[src/rtl/spi_frame_controller_pkg.sv]
// Shared constants and types for the SPI RGBW frame controller.
package spi_frame_controller_pkg;

  localparam logic [7:0] FRAME_HEADER = 8'h55;
  localparam int         PAYLOAD_LEN  = 7;

  localparam logic [1:0] ERR_NONE     = 2'b00;
  localparam logic [1:0] ERR_TIMEOUT  = 2'b01;
  localparam logic [1:0] ERR_CHECKSUM = 2'b10;

  typedef enum logic [1:0] {
    ST_HUNT    = 2'd0,
    ST_PAYLOAD = 2'd1,
    ST_CHECK   = 2'd2
  } state_e;

  // Byte 0 is lint, byte 6 is mode.
  typedef logic [PAYLOAD_LEN-1:0][7:0] frame_t;

endpackage

[src/rtl/spi_frame_controller_rdy_sync_edge.sv]
// Brings the asynchronous rdy strobe into the clk domain and turns each
// rising edge into a single-cycle pulse.
module spi_frame_controller_rdy_sync_edge (
  input  logic clk,
  input  logic reset,
  input  logic rdy,
  output logic strobe
);

  logic [1:0] sync_q, sync_d;
  logic       prev_q, prev_d;

  // Shift rdy through the two synchroniser stages and keep the last level.
  always_comb begin
    sync_d = {sync_q[0], rdy};
    prev_d = sync_q[1];
  end

  // Synchroniser and edge-history flops.
  always_ff @(posedge clk or negedge reset) begin
    if (!reset) begin
      sync_q <= '0;
      prev_q <= 1'b0;
    end else begin
      // NOTE: non-blocking so each stage captures its neighbour's pre-edge value.
      sync_q <= sync_d;
      prev_q <= prev_d;
    end
  end

  assign strobe = sync_q[1] & ~prev_q;

endmodule

[src/rtl/spi_frame_controller.sv]
// Assembles SPI bytes into checksummed RGBW frames and commits validated
// frames to the output registers on a PWM period boundary.
module spi_frame_controller
  import spi_frame_controller_pkg::*;
#(
  parameter int TIMEOUT_CYCLES = 4096,
  parameter bit COMMIT_SYNC    = 1'b1
) (
  input  logic       clk,
  input  logic       reset,
  input  logic [7:0] buff_rx_spi,
  input  logic       rdy,
  input  logic       pwm_period_end,
  output logic [7:0] lint_out,
  output logic [7:0] colorIdx_out,
  output logic [7:0] red_out,
  output logic [7:0] green_out,
  output logic [7:0] blue_out,
  output logic [7:0] white_out,
  output logic [7:0] mode_out,
  output logic       frame_ok,
  output logic       frame_err,
  output logic [1:0] err_code,
  output logic       busy
);

  localparam logic [15:0] TMO_LAST = 16'(TIMEOUT_CYCLES - 1);
  localparam logic [2:0]  IDX_LAST = 3'(PAYLOAD_LEN - 1);

  logic strobe;

  spi_frame_controller_rdy_sync_edge u_rdy_sync_edge (
    .clk    (clk),
    .reset  (reset),
    .rdy    (rdy),
    .strobe (strobe)
  );

  state_e      state_q, state_d;
  logic [2:0]  idx_q, idx_d;
  logic [7:0]  acc_q, acc_d;
  logic [15:0] tmo_q, tmo_d;
  frame_t      staging_q, staging_d;
  frame_t      shadow_q, shadow_d;
  frame_t      out_q, out_d;
  logic        pending_q, pending_d;
  logic        frame_ok_q, frame_ok_d;
  logic        frame_err_q, frame_err_d;
  logic [1:0]  err_code_q, err_code_d;
  logic        commit_now;

  assign commit_now = COMMIT_SYNC ? pwm_period_end : 1'b1;

  // Frame sequencing, checksum, timeout and commit decisions.
  always_comb begin
    // NOTE: every _d starts from its _q (pulses from 0) so no path can infer a latch.
    state_d     = state_q;
    idx_d       = idx_q;
    acc_d       = acc_q;
    staging_d   = staging_q;
    shadow_d    = shadow_q;
    out_d       = out_q;
    pending_d   = pending_q;
    err_code_d  = err_code_q;
    frame_ok_d  = 1'b0;
    frame_err_d = 1'b0;

    // The idle counter only runs inside a frame; a byte always restarts it.
    tmo_d = (state_q == ST_HUNT || strobe) ? '0 : tmo_q + 16'd1;

    if (pending_q && commit_now) begin
      out_d     = shadow_q;
      pending_d = 1'b0;
    end

    case (state_q)
      ST_HUNT: begin
        if (strobe && buff_rx_spi == FRAME_HEADER) begin
          state_d = ST_PAYLOAD;
          idx_d   = '0;
          acc_d   = '0;
        end
      end
      ST_PAYLOAD, ST_CHECK: begin
        if (strobe) begin
          if (state_q == ST_PAYLOAD) begin
            staging_d[idx_q] = buff_rx_spi;
            acc_d            = acc_q ^ buff_rx_spi;
            idx_d            = idx_q + 3'd1;
            if (idx_q == IDX_LAST) state_d = ST_CHECK;
          end else begin
            state_d = ST_HUNT;
            if (buff_rx_spi == acc_q) begin
              shadow_d   = staging_q;
              frame_ok_d = 1'b1;
              err_code_d = ERR_NONE;
              // A frame validated on the boundary itself goes straight out.
              if (COMMIT_SYNC && pwm_period_end) begin
                out_d     = staging_q;
                pending_d = 1'b0;
              end else begin
                pending_d = 1'b1;
              end
            end else begin
              frame_err_d = 1'b1;
              err_code_d  = ERR_CHECKSUM;
            end
          end
        end else if (tmo_q == TMO_LAST) begin
          state_d     = ST_HUNT;
          staging_d   = '0;
          tmo_d       = '0;
          frame_err_d = 1'b1;
          err_code_d  = ERR_TIMEOUT;
        end
      end
      default: state_d = ST_HUNT;
    endcase
  end

  // State, datapath and registered output flops.
  always_ff @(posedge clk or negedge reset) begin
    if (!reset) begin
      state_q     <= ST_HUNT;
      idx_q       <= '0;
      acc_q       <= '0;
      tmo_q       <= '0;
      // NOTE: staging/shadow are small flop arrays, not RAM, so they clear with reset.
      staging_q   <= '0;
      shadow_q    <= '0;
      out_q       <= '0;
      pending_q   <= 1'b0;
      frame_ok_q  <= 1'b0;
      frame_err_q <= 1'b0;
      err_code_q  <= ERR_NONE;
    end else begin
      state_q     <= state_d;
      idx_q       <= idx_d;
      acc_q       <= acc_d;
      tmo_q       <= tmo_d;
      staging_q   <= staging_d;
      shadow_q    <= shadow_d;
      out_q       <= out_d;
      pending_q   <= pending_d;
      frame_ok_q  <= frame_ok_d;
      frame_err_q <= frame_err_d;
      err_code_q  <= err_code_d;
    end
  end

  assign lint_out     = out_q[0];
  assign colorIdx_out = out_q[1];
  assign red_out      = out_q[2];
  assign green_out    = out_q[3];
  assign blue_out     = out_q[4];
  assign white_out    = out_q[5];
  assign mode_out     = out_q[6];
  assign frame_ok     = frame_ok_q;
  assign frame_err    = frame_err_q;
  assign err_code     = err_code_q;
  assign busy         = (state_q != ST_HUNT) || pending_q;

endmodule

[config.mk]
export PLATFORM = ihp-sg13g2
export DESIGN_NAME = spi_frame_controller
export DESIGN_NICKNAME = d
export VERILOG_FILES = /design/src/rtl/spi_frame_controller_pkg.sv /design/src/rtl/spi_frame_controller_rdy_sync_edge.sv /design/src/rtl/spi_frame_controller.sv
export SDC_FILE = /design/constraint.sdc
export NUM_CORES = 1
export LEC_CHECK = 0
export BUFFER_PORTS_ARGS = -buffer_cell sg13g2_buf_2
export CAP_MARGIN = 20
export CORE_AREA = 24 24 230 233
export CTS_CLUSTER_SIZE = 8
export DETAILED_ROUTE_END_ITERATION = 10
export DIE_AREA = 0 0 254 257
export GPL_ROUTABILITY_DRIVEN = 0
export SYNTH_ARGS = -nofsm -noshare
export SYNTH_HDL_FRONTEND = slang
export SYNTH_SLANG_ARGS = --single-unit
export TNS_END_PERCENT = 10
[constraint.sdc]
create_clock -name clk -period 1.9 [get_ports clk]
set_clock_uncertainty 0.1 [all_clocks]
set_input_delay 0.19 -clock clk [delete_from_list [all_inputs] [get_ports clk]]
set_output_delay 0.19 -clock clk [all_outputs]
set_load 0.01 [all_outputs]
==> impl_metrics.env, run 1 <==
export IMPL_run_status="finished, final reports clean"
export IMPL_pre_cts_slack_ps=58.05
export IMPL_irDropWorstVdd_v=0.01022
export IMPL_crit_slowest_cell="dlygate4sd3_1"
export IMPL_diodes=0
export IMPL_drt_iter0_drc=348
export IMPL_leakage_nw=1547
export IMPL_routedWlPerCell_um=31.45
export IMPL_dr_wl_metal4_um=795
export IMPL_layout_setup_ws_ps=91.97
export IMPL_rows=54
export IMPL_synth_top_area_frac=0.5986
export IMPL_max_freq_mhz=553.1
export IMPL_yosysSeqAreaShare=0.5986
export IMPL_grt_pass1_vias=7064
export IMPL_tritoncts="built"
export IMPL_synth_seq_cells=205
export IMPL_rrSetupSlack_ps=240
export IMPL_start_kind="input pin"
export IMPL_ant_nets=0
export IMPL_grt_pass1_wl_um=49160
export IMPL_synthTopCellsByArea="dfrbpq_1 60%, mux2_1 11%, o21ai_1 6.6%, nand3_1 3.5%, nand2_1 2.9%"
export IMPL_reg_top3="shadow_q: 56 flops, staging_q: 56 flops, tmo_q: 16 flops"
export IMPL_cp_max_fo=8
export IMPL_wl_metal2_um=16330
export IMPL_ys_top_cells_by_count="205 x dfrbpq_1, 122 x o21ai_1, 103 x mux2_1"
export IMPL_regArea_mm2=0.01004
export IMPL_multiInputGateArea_mm2=0.005980
export IMPL_antenna_found_initial=0
export IMPL_grt_max_degree=9
export IMPL_syn_inst=844
export IMPL_insertion_delay_ps=300
export IMPL_period_needed_ps=1808
export IMPL_ys_types=28
export IMPL_dieArea_mm2=0.06528
export IMPL_yosys_area_top_type="dfrbpq_1"
export IMPL_yosys_warnings=1
export IMPL_finalSetupTns_ps=0
export IMPL_cts_buffer_depth=3
export IMPL_numCtsBuffers=31
export IMPL_buffer_ports_inserted=72
export IMPL_yosysMostFrequentCell="dfrbpq_1"
export IMPL_dieHeight_um=257
export IMPL_fill_cells=2366
export IMPL_post_route_period_util=0.9516
export IMPL_cp_end_kind="flop"
export IMPL_fin_nets=1034
export IMPL_initial_core_util=0.3992
export IMPL_worstReg2RegEnd="white_out[4]"
export IMPL_crit_type="input pin to flop"
export IMPL_clk_root_buffer_cell="buf_8"
export IMPL_worst_pin_slew_ps=417.2
export IMPL_syn_avg_cell_area_um2=19.88
export IMPL_grt_setup_unrepaired="false"
export IMPL_finalHoldViolations=0
export IMPL_hold_path_class="input pin to flop"
export IMPL_dr_total_vias=6771
export IMPL_synthFlopType="dfrbpq_1"
export IMPL_hold_path_depth=3
export IMPL_crit_chain="dlygate4sd3_1 > buf_2 > xor2_1 > nor4_2 > nand4_1 > buf_4 > buf_1 > buf_1 > buf_1 > nand2_1 > o21ai_1"
export IMPL_critical_path_max_stage_delay_ps=360
export IMPL_pwr_density_cell_mw_per_mm2=528.3
export IMPL_grt_usage=0.06408
export IMPL_syn_nets=856
export IMPL_syn_cell_area_mm2=0.01678
export IMPL_wl_um=32170
export IMPL_critical_path_arrival_ps=1880
export IMPL_worst_path_most_repeated_cell="buf_1"
export IMPL_io_pins=73
export IMPL_htreeDepth=2
export IMPL_route_detailed_drc=0
export IMPL_cp_required_ps=1970
export IMPL_hold_path_endpoint="acc_q[7]"
export IMPL_drv_slew=0
export IMPL_cts_sinks=205
export IMPL_core_area_mm2=0.04203
export IMPL_drive_above_1_share=0.1300
export IMPL_grt_overflow_total=0
export IMPL_clk_transition_reported_paths_ps=30
export IMPL_dr_pass1_iters=5
export IMPL_drv_cap=0
export IMPL_setup_violations=0
export IMPL_max_slew_margin=0.8336
export IMPL_area_delta_synth_final_pct=15.99
export IMPL_die_width_um=254
export IMPL_taps=0
export IMPL_metal3RoutedLength_um=15040
export IMPL_drv_fanout=0
export IMPL_vias_per_cell=6.619
export IMPL_place_hpwl_um=24190
export IMPL_hold_start="buff_rx_spi[7]"
export IMPL_r2r_start="acc_q[0]"
export IMPL_reg2regPathDepth=9
## worst max path at each step
stage              endpoint  slack (ps)  depth (start not counted)           start
4_1_cts         blue_out[0]          10                         10  buff_rx_spi[4]
3_5_place_dp    blue_out[0]          60                          9  buff_rx_spi[1]
6_report       white_out[4]          90                         11  buff_rx_spi[4]
2_1_floorplan   blue_out[3]         510                          9  buff_rx_spi[2]
3_3_place_gp   green_out[7]         110                          9  buff_rx_spi[1]
5_1_grt        white_out[4]          20                         11  buff_rx_spi[4]
## worst max-delay path, delay by kind of cell
family / cells / cell delay [ps]
buf+inv: 6 / 1110
compound gates: 1 / 50
simple gates: 3 / 410
xor+xnor: 1 / 120
## through the flow
step / util / std cells / instance area [um2] / total power (W) / hold slack (ps)
after floorplan: - / 844 / 16780 / 0.006495 / 83.58
after global placement: 0.4269 / 982 / 17940 / 0.006729 / 83.76
after detailed placement: 0.4271 / 983 / 17950 / 0.006744 / 86.41
after CTS: 0.4626 / 1022 / 19440 / 0.01032 / 2.423
after global routing: 0.4630 / 1023 / 19460 / 0.01054 / 4.051
final: 0.4630 / 1023 / 19460 / 0.01028 / 8.862
## report_power, final
part | internal (W) | switching, W | total [W]
sequential | 0.00610 | 0.000181 | 0.00628
combinational | 0.000168 | 0.000252 | 0.000420
clock | 0.00236 | 0.00122 | 0.00358
total | 0.00862 | 0.00166 | 0.0103
## cell families after synthesis
| family | synth area share |
|---|---|
| AOI/OAI and AO/OA | 0.1120 |
| xor gates and xnor gates | 0.01990 |
| buffers and inverters | 0.04499 |
| DFF | 0.5986 |
| muxes | 0.1114 |
| and+or+nand+nor | 0.1131 |
## final cells by class
type	count	area share
Sequential cell	205	0.5160
Clock buffer	34	0.07253
Timing Repair Buffer	215	0.09547
Multi-Input combinational cell	539	0.3073
Inverter	30	0.008670
## per-layer routing
| metal | GRT usage | share of wire |
|---|---|---|
| Metal2 | 0.1534 | 0.51 |
| Metal3 | 0.1075 | 0.47 |
| Metal4 | 0.0002681 | 0.025 |
| Metal5 | 0 | 0.000031 |
## placed cells by master (no fill, tap or decap), types with 5 or more instances in the layout
| master | Yosys | layout |
|---|---|---|
| dfrbpq_1 | 205 | 205 |
| o21ai_1 | 122 | 122 |
| buf_1 | 48 | 115 |
| mux2_1 | 103 | 103 |
| buf_2 | 15 | 87 |
| nand2_1 | 66 | 66 |
| nand3_1 | 65 | 65 |
| nor2_1 | 43 | 43 |
| a22oi_1 | 43 | 43 |
| inv_1 | 29 | 29 |
| buf_16 | 0 | 28 |
| xor2_1 | 19 | 19 |
| nor3_1 | 16 | 16 |
| a221oi_1 | 13 | 13 |
| a21oi_1 | 10 | 10 |
| buf_8 | 0 | 10 |
| nand2b_1 | 7 | 7 |
| nand4_1 | 6 | 6 |
| dlygate4sd3_1 | 0 | 5 |
## what timing repair did
action,in CTS,in global routing
setup endpoints to repair,0,68
hold endpoints to repair,5,0
hold buffers,5,0
setup buffers,0,1
gates resized for setup,0,1
Note: power is estimated with default switching activity, not from simulation.
==> inputs of run 2 (changes only) <==
Settings changed: BUFFER_PORTS_ARGS -buffer_cell sg13g2_buf_2 to default, DONT_BUFFER_PORTS from default to 1, MAX_ROUTING_LAYER from default to Metal4.
==> run 2 against run 1 <==
Net effect:
- the flow now finishes with violations (hold timing)
- wire length shrank 0.25%
- fmax grew 2.8%
- non-clock buffer count shrank 104
- highest routed layer is now Metal4
==> impl_metrics.env, run 2 (same netlist as run 1, synthesis figures left out) <==
export IMPL_route_detailed_drc=0
export IMPL_run_status="finished, violations left"
export IMPL_layout_setup_ws_ps=141.5
export IMPL_cts_sinks=205
export IMPL_dr_pass1_iters=4
export IMPL_critPathBufInv=3
export IMPL_fill_cells=2416
export IMPL_cts_setup_buffers=0
export IMPL_final_common_cell="dfrbpq_1"
export IMPL_initial_core_util=0.3992
export IMPL_crit_start="acc_q[4]"
export IMPL_mostFrequentLayoutCells="205 x dfrbpq_1, 122 x o21ai_1, 103 x mux2_1"
export IMPL_reg2regPathDepth=7
export IMPL_postLayoutCellArea_mm2=0.01854
export IMPL_hold_path_class="input pin to async pin"
export IMPL_grt_setup_unrepaired="false"
export IMPL_setup_violations=0
export IMPL_vias_per_cell=7.016
export IMPL_area_delta_synth_final_pct=10.52
export IMPL_wl_um=32090
export IMPL_drive_above_1_share=0.05005
export IMPL_swShare=0.1575
export IMPL_pwr_density_cell_mw_per_mm2=550.1
export IMPL_crit_chain="xor2_1 > nor4_2 > nand4_1 > inv_4 > buf_2 > buf_1 > mux2_1"
export IMPL_grt_max_degree=206
export IMPL_p_switching_w=0.001607
export IMPL_clk_transition_reported_paths_ps=30
export IMPL_cp_required_ps=1980
export IMPL_crit_end="shadow_q[32]"
export IMPL_worst_pin_slew_ps=444.4
export IMPL_r2r_start="acc_q[4]"
export IMPL_drv_slew=0
export IMPL_grt_pass1_wl_um=48740
export IMPL_irDropWorstVdd_v=0.007272
export IMPL_p_comb_frac=0.030
export IMPL_path_depth=7
export IMPL_placed_cell_area_mm2=0.01694
export IMPL_start_kind="flop"
export IMPL_critical_path_arrival_ps=1840
export IMPL_clock_power_share=0.353
export IMPL_drv_fanout=0
export IMPL_critical_path_max_stage_delay_ps=310
export IMPL_io_pins=73
export IMPL_drt_iter0_drc=296
export IMPL_seqPwrFrac=0.617
export IMPL_rrSetupSlack_ps=140
export IMPL_clk_root_buffer_cell="buf_8"
export IMPL_cp_end_kind="flop"
export IMPL_ant_nets=0
export IMPL_intPower_w=0.008592
export IMPL_core_area_mm2=0.04203
export IMPL_reg_top3="shadow_q: 56 flops, staging_q: 56 flops, tmo_q: 16 flops"
export IMPL_grt_overflow_total=0
export IMPL_taps=0
export IMPL_cts_resized=0
export IMPL_worstReg2RegEnd="shadow_q[32]"
export IMPL_metal3RoutedLength_um=15330
export IMPL_fin_nets=930
export IMPL_max_slew_margin=0.8228
export IMPL_leakage_nw=1590
export IMPL_dr_wl_metal4_um=483
export IMPL_finalHoldViolations=86
export IMPL_die_width_um=254
export IMPL_grt_pass1_vias=6831
export IMPL_cts_buffer_depth=3
export IMPL_crit_type="flop to flop"
export IMPL_whs_ps=-69.78
export IMPL_routedWlPerCell_um=34.92
export IMPL_place_hpwl_um=22620
export IMPL_cp_top_family="simple AND/OR/NAND/NOR gates"
export IMPL_finalSetupTns_ps=0
export IMPL_wl_metal2_um=16280
export IMPL_max_freq_mhz=568.7
export IMPL_grt_usage=0.08886
export IMPL_htreeDepth=2
export IMPL_tritoncts="built"
export IMPL_buffer_ports_inserted=0
export IMPL_post_route_period_util=0.9255
export IMPL_drv_cap=0
export IMPL_dieHeight_um=257
export IMPL_dieArea_mm2=0.06528
export IMPL_crit_slowest_cell="nand4_1"
export IMPL_insertion_delay_ps=300
export IMPL_cp_max_fo=8
export IMPL_antenna_found_initial=0
export IMPL_failed_checks="hold timing"
export IMPL_numCtsBuffers=31
export IMPL_hold_buffers=12
export IMPL_rows=54
export IMPL_dr_total_vias=6448
export IMPL_pre_cts_slack_ps=158.6
export IMPL_period_needed_ps=1758
export IMPL_diodes=0
## run 2: final cells by class
class,instances,area [um2],share of cell area
multi-input cells,539,5980,0.3225
clock buffers,34,1412,0.07612
inverters,30,168.7,0.009100
repair buffers,111,939.9,0.05068
flip-flops and latches,205,10040,0.5416
## run 2: metrics by stage
step                utilization  hold slack, ps  total power (W)  std cells
finish                   0.4412          -69.78          0.01020        919
global route             0.4412           28.90          0.01045        919
CTS                      0.4412           2.583          0.01023        919
detailed placement       0.4029           85.04         0.006626        873
global placement         0.4029           85.33         0.006611        873
floorplan                     -           83.58         0.006495        844
## run 2: layer usage
metal | vias to the layer above | global-route usage | part of all wire
Metal5 | - | - | 0
Metal4 | 0 | 0.0006702 | 0.015
Metal3 | 82 | 0.1087 | 0.48
Metal2 | 3066 | 0.1515 | 0.51
Metal1 | 3300 | - | -
## run 2: worst min path at each step
stage                                          from                   endpoint  slack, ps  depth (start not counted)
after floorplan           u_rdy_sync_edge.sync_q[0]  u_rdy_sync_edge.sync_q[1]         80                          0
after global placement    u_rdy_sync_edge.sync_q[0]  u_rdy_sync_edge.sync_q[1]         90                          0
after detailed placement  u_rdy_sync_edge.sync_q[0]  u_rdy_sync_edge.sync_q[1]         90                          0
after CTS                            buff_rx_spi[2]                 state_q[0]          3                          4
after global routing                 buff_rx_spi[2]                 state_q[0]         30                          4
final                                         reset                 red_out[3]        -70                          0
## run 2: power by group through the flow
stage | registers [W] | clock network [W] | logic (W)
after detailed placement | 0.00635 | 0 | 0.000279
after floorplan | 0.00625 | 0 | 0.000241
final | 0.00629 | 0.00360 | 0.000305
after global routing | 0.00633 | 0.00377 | 0.000347
after global placement | 0.00634 | 0 | 0.000273
after CTS | 0.00630 | 0.00362 | 0.000303
## run 2: worst reg2reg max path: cells and delay by family, from the launching register on
| kind | cells | stage delay (ps) |
|---|---|---|
| buf+inv | 3 | 500 |
| xor+xnor | 1 | 110 |
| simple gates | 2 | 530 |
| mux | 1 | 210 |
| flops | 1 | 190 |
==> inputs of run 3 (changes only) <==
Settings changed: GPL_TIMING_DRIVEN from default to 0.
==> run 3 against run 2 <==
Net effect:
- the flow still finishes with violations (hold timing)
- combinational power rose by 8.2%
- register-to-register slack got worse by 30 ps
- sequential share of layout area is 0.89 points lower
- clock power hardly changed
- sequential power about the same
- cell area rose by 1.7%
- via count grew 4.5%
- total power about the same
- die area did not move
- critical path type unchanged
- largest power group unchanged
==> impl_metrics.env, run 3 (same netlist as run 1, synthesis figures left out) <==
export IMPL_taps=0
export IMPL_cts_sinks=205
export IMPL_route_detailed_drc=0
export IMPL_grt_usage=0.09662
export IMPL_crit_type="flop to flop"
export IMPL_power_w=0.01021
export IMPL_max_freq_mhz=559.2
export IMPL_clk_root_buffer_cell="buf_8"
export IMPL_antenna_found_initial=0
export IMPL_buffer_ports_inserted=0
export IMPL_grt_max_degree=206
export IMPL_diodes=0
export IMPL_initial_core_util=0.3992
export IMPL_cp_end_kind="flop"
export IMPL_max_slew_margin=0.8490
export IMPL_ant_nets=0
export IMPL_p_switching_w=0.001610
export IMPL_crit_start="u_rdy_sync_edge.sync_q[1]"
export IMPL_drv_fanout=0
export IMPL_setup_violations=0
export IMPL_reg_top3="shadow_q: 56 flops, staging_q: 56 flops, tmo_q: 16 flops"
export IMPL_core_area_mm2=0.04203
export IMPL_whs_ps=-66.99
export IMPL_htreeDepth=2
export IMPL_clock_power_share=0.353
export IMPL_cp_required_ps=1970
export IMPL_metal3RoutedLength_um=16480
export IMPL_placed_cell_area_mm2=0.01718
export IMPL_critical_path_arrival_ps=1860
export IMPL_dr_pass1_iters=4
export IMPL_hold_path_class="input pin to async pin"
export IMPL_finalHoldViolations=107
export IMPL_seqPwrFrac=0.615
export IMPL_tritoncts="built"
export IMPL_wl_um=35180
export IMPL_dr_wl_metal4_um=1032
export IMPL_grt_overflow_total=0
export IMPL_insertion_delay_ps=300
export IMPL_wl_metal2_um=17660
export IMPL_pwr_density_cell_mw_per_mm2=541.5
export IMPL_die_width_um=254
export IMPL_swShare=0.1578
export IMPL_worst_pin_slew_ps=378.6
export IMPL_grt_pass1_vias=7045
export IMPL_rows=54
export IMPL_r2r_start="u_rdy_sync_edge.sync_q[1]"
export IMPL_fin_cells=946
export IMPL_grt_pass1_wl_um=52320
export IMPL_dieArea_mm2=0.06528
export IMPL_place_hpwl_um=24730
export IMPL_irDropWorstVdd_v=0.007651
export IMPL_p_comb_frac=0.032
export IMPL_io_pins=73
export IMPL_final_common_cell="dfrbpq_1"
export IMPL_clk_transition_reported_paths_ps=30
export IMPL_numCtsBuffers=31
export IMPL_area_delta_synth_final_pct=12.37
export IMPL_cp_max_fo=8
export IMPL_grt_setup_unrepaired="true"
export IMPL_dieHeight_um=257
export IMPL_fin_nets=957
export IMPL_mostFrequentLayoutCells="205 x dfrbpq_1, 122 x o21ai_1, 103 x mux2_1"
export IMPL_vias_per_cell=7.125
export IMPL_run_status="finished, violations left"
export IMPL_drt_iter0_drc=312
export IMPL_cts_buffer_depth=3
export IMPL_fill_cells=2366
export IMPL_period_needed_ps=1788
export IMPL_failed_checks="hold timing"
export IMPL_routedWlPerCell_um=37.19
export IMPL_intPower_w=0.008597
export IMPL_start_kind="flop"
export IMPL_post_route_period_util=0.9412
export IMPL_dr_total_vias=6740
export IMPL_postLayoutCellArea_mm2=0.01885
export IMPL_drv_cap=0
export IMPL_finalSetupTns_ps=0
export IMPL_leakage_nw=1582
export IMPL_top_layer="Metal4"
export IMPL_drv_slew=0
export IMPL_drive_above_1_share=0.09619
export IMPL_placed_cells=899
run 3: cell types whose count changed in the layout (fill, tap and decap cells not counted), sizes merged:
cell	change
dlygate4sd3	-3
buf	+30
run 3: layer usage:
layer | GRT usage | vias up
Metal5 | - | -
Metal2 | 0.1690 | 3224
Metal4 | 0.0002011 | 0
Metal3 | 0.1153 | 158
Metal1 | - | 3358
run 3: final cells by class:
class | instances | area [um2] | share of cell area
Buffer | 70 | 593.3 | 0.03147
Clock buffer | 34 | 1412 | 0.07487
Sequential cell | 205 | 10040 | 0.5327
Inverter | 30 | 168.7 | 0.008950
Multi-Input combinational cell | 539 | 6002 | 0.3184
Timing Repair Buffer | 68 | 635.0 | 0.03368
run 3: path summary, 6_finish.rpt:
| check | cells past startpoint | slack, ps | to |
|---|---|---|---|
| max in group asynchronous | 0 | 1590 | staging_q[54] |
| max reg2reg | 11 | 110 | shadow_q[13] |
| min reg2reg | 0 | 90 | u_rdy_sync_edge.sync_q[1] |
| min | 0 | -70 | shadow_q[14] |
| min in group clk | 4 | 30 | state_q[0] |
| max | 11 | 110 | shadow_q[13] |
run 3: metrics by stage:
stage / setup WS (ps) / utilization / hold WS (ps)
2_1_floorplan: 510.0 / - / 83.58
3_3_place_gp: 219.0 / 0.3992 / 85.36
3_5_place_dp: -222.8 / 0.4087 / 84.22
4_1_cts: 7.222 / 0.4466 / 12.55
5_1_grt: 1.841 / 0.4485 / 17.83
6_report: 111.8 / 0.4485 / -66.99
run 3: what timing repair did:
action,4_1_cts,5_1_grt
pin swaps,1,6
setup buffers,1,3
setup endpoints to repair,95,99
resized for setup,11,22
hold buffers,9,0
hold endpoints to repair,10,0
run 3: worst max-delay path, stage by stage, from the launching register on:
cell and delay [ps]:
dfrbpq_1 200, nand2b_1 60, buf_2 90, buf_2 130, nor2_2 110, nand4_1 140
buf_2 130, inv_4 30, buf_4 110, buf_2 120, buf_1 230, mux2_1 210
run 3: power groups by stage:
stage | Clock, W | Sequential [W] | Combinational [W]
2_1_floorplan | 0 | 0.00625 | 0.000241
4_1_cts | 0.00364 | 0.00628 | 0.000325
6_report | 0.00361 | 0.00627 | 0.000330
3_3_place_gp | 0 | 0.00632 | 0.000292
3_5_place_dp | 0 | 0.00632 | 0.000308
5_1_grt | 0.00378 | 0.00630 | 0.000372
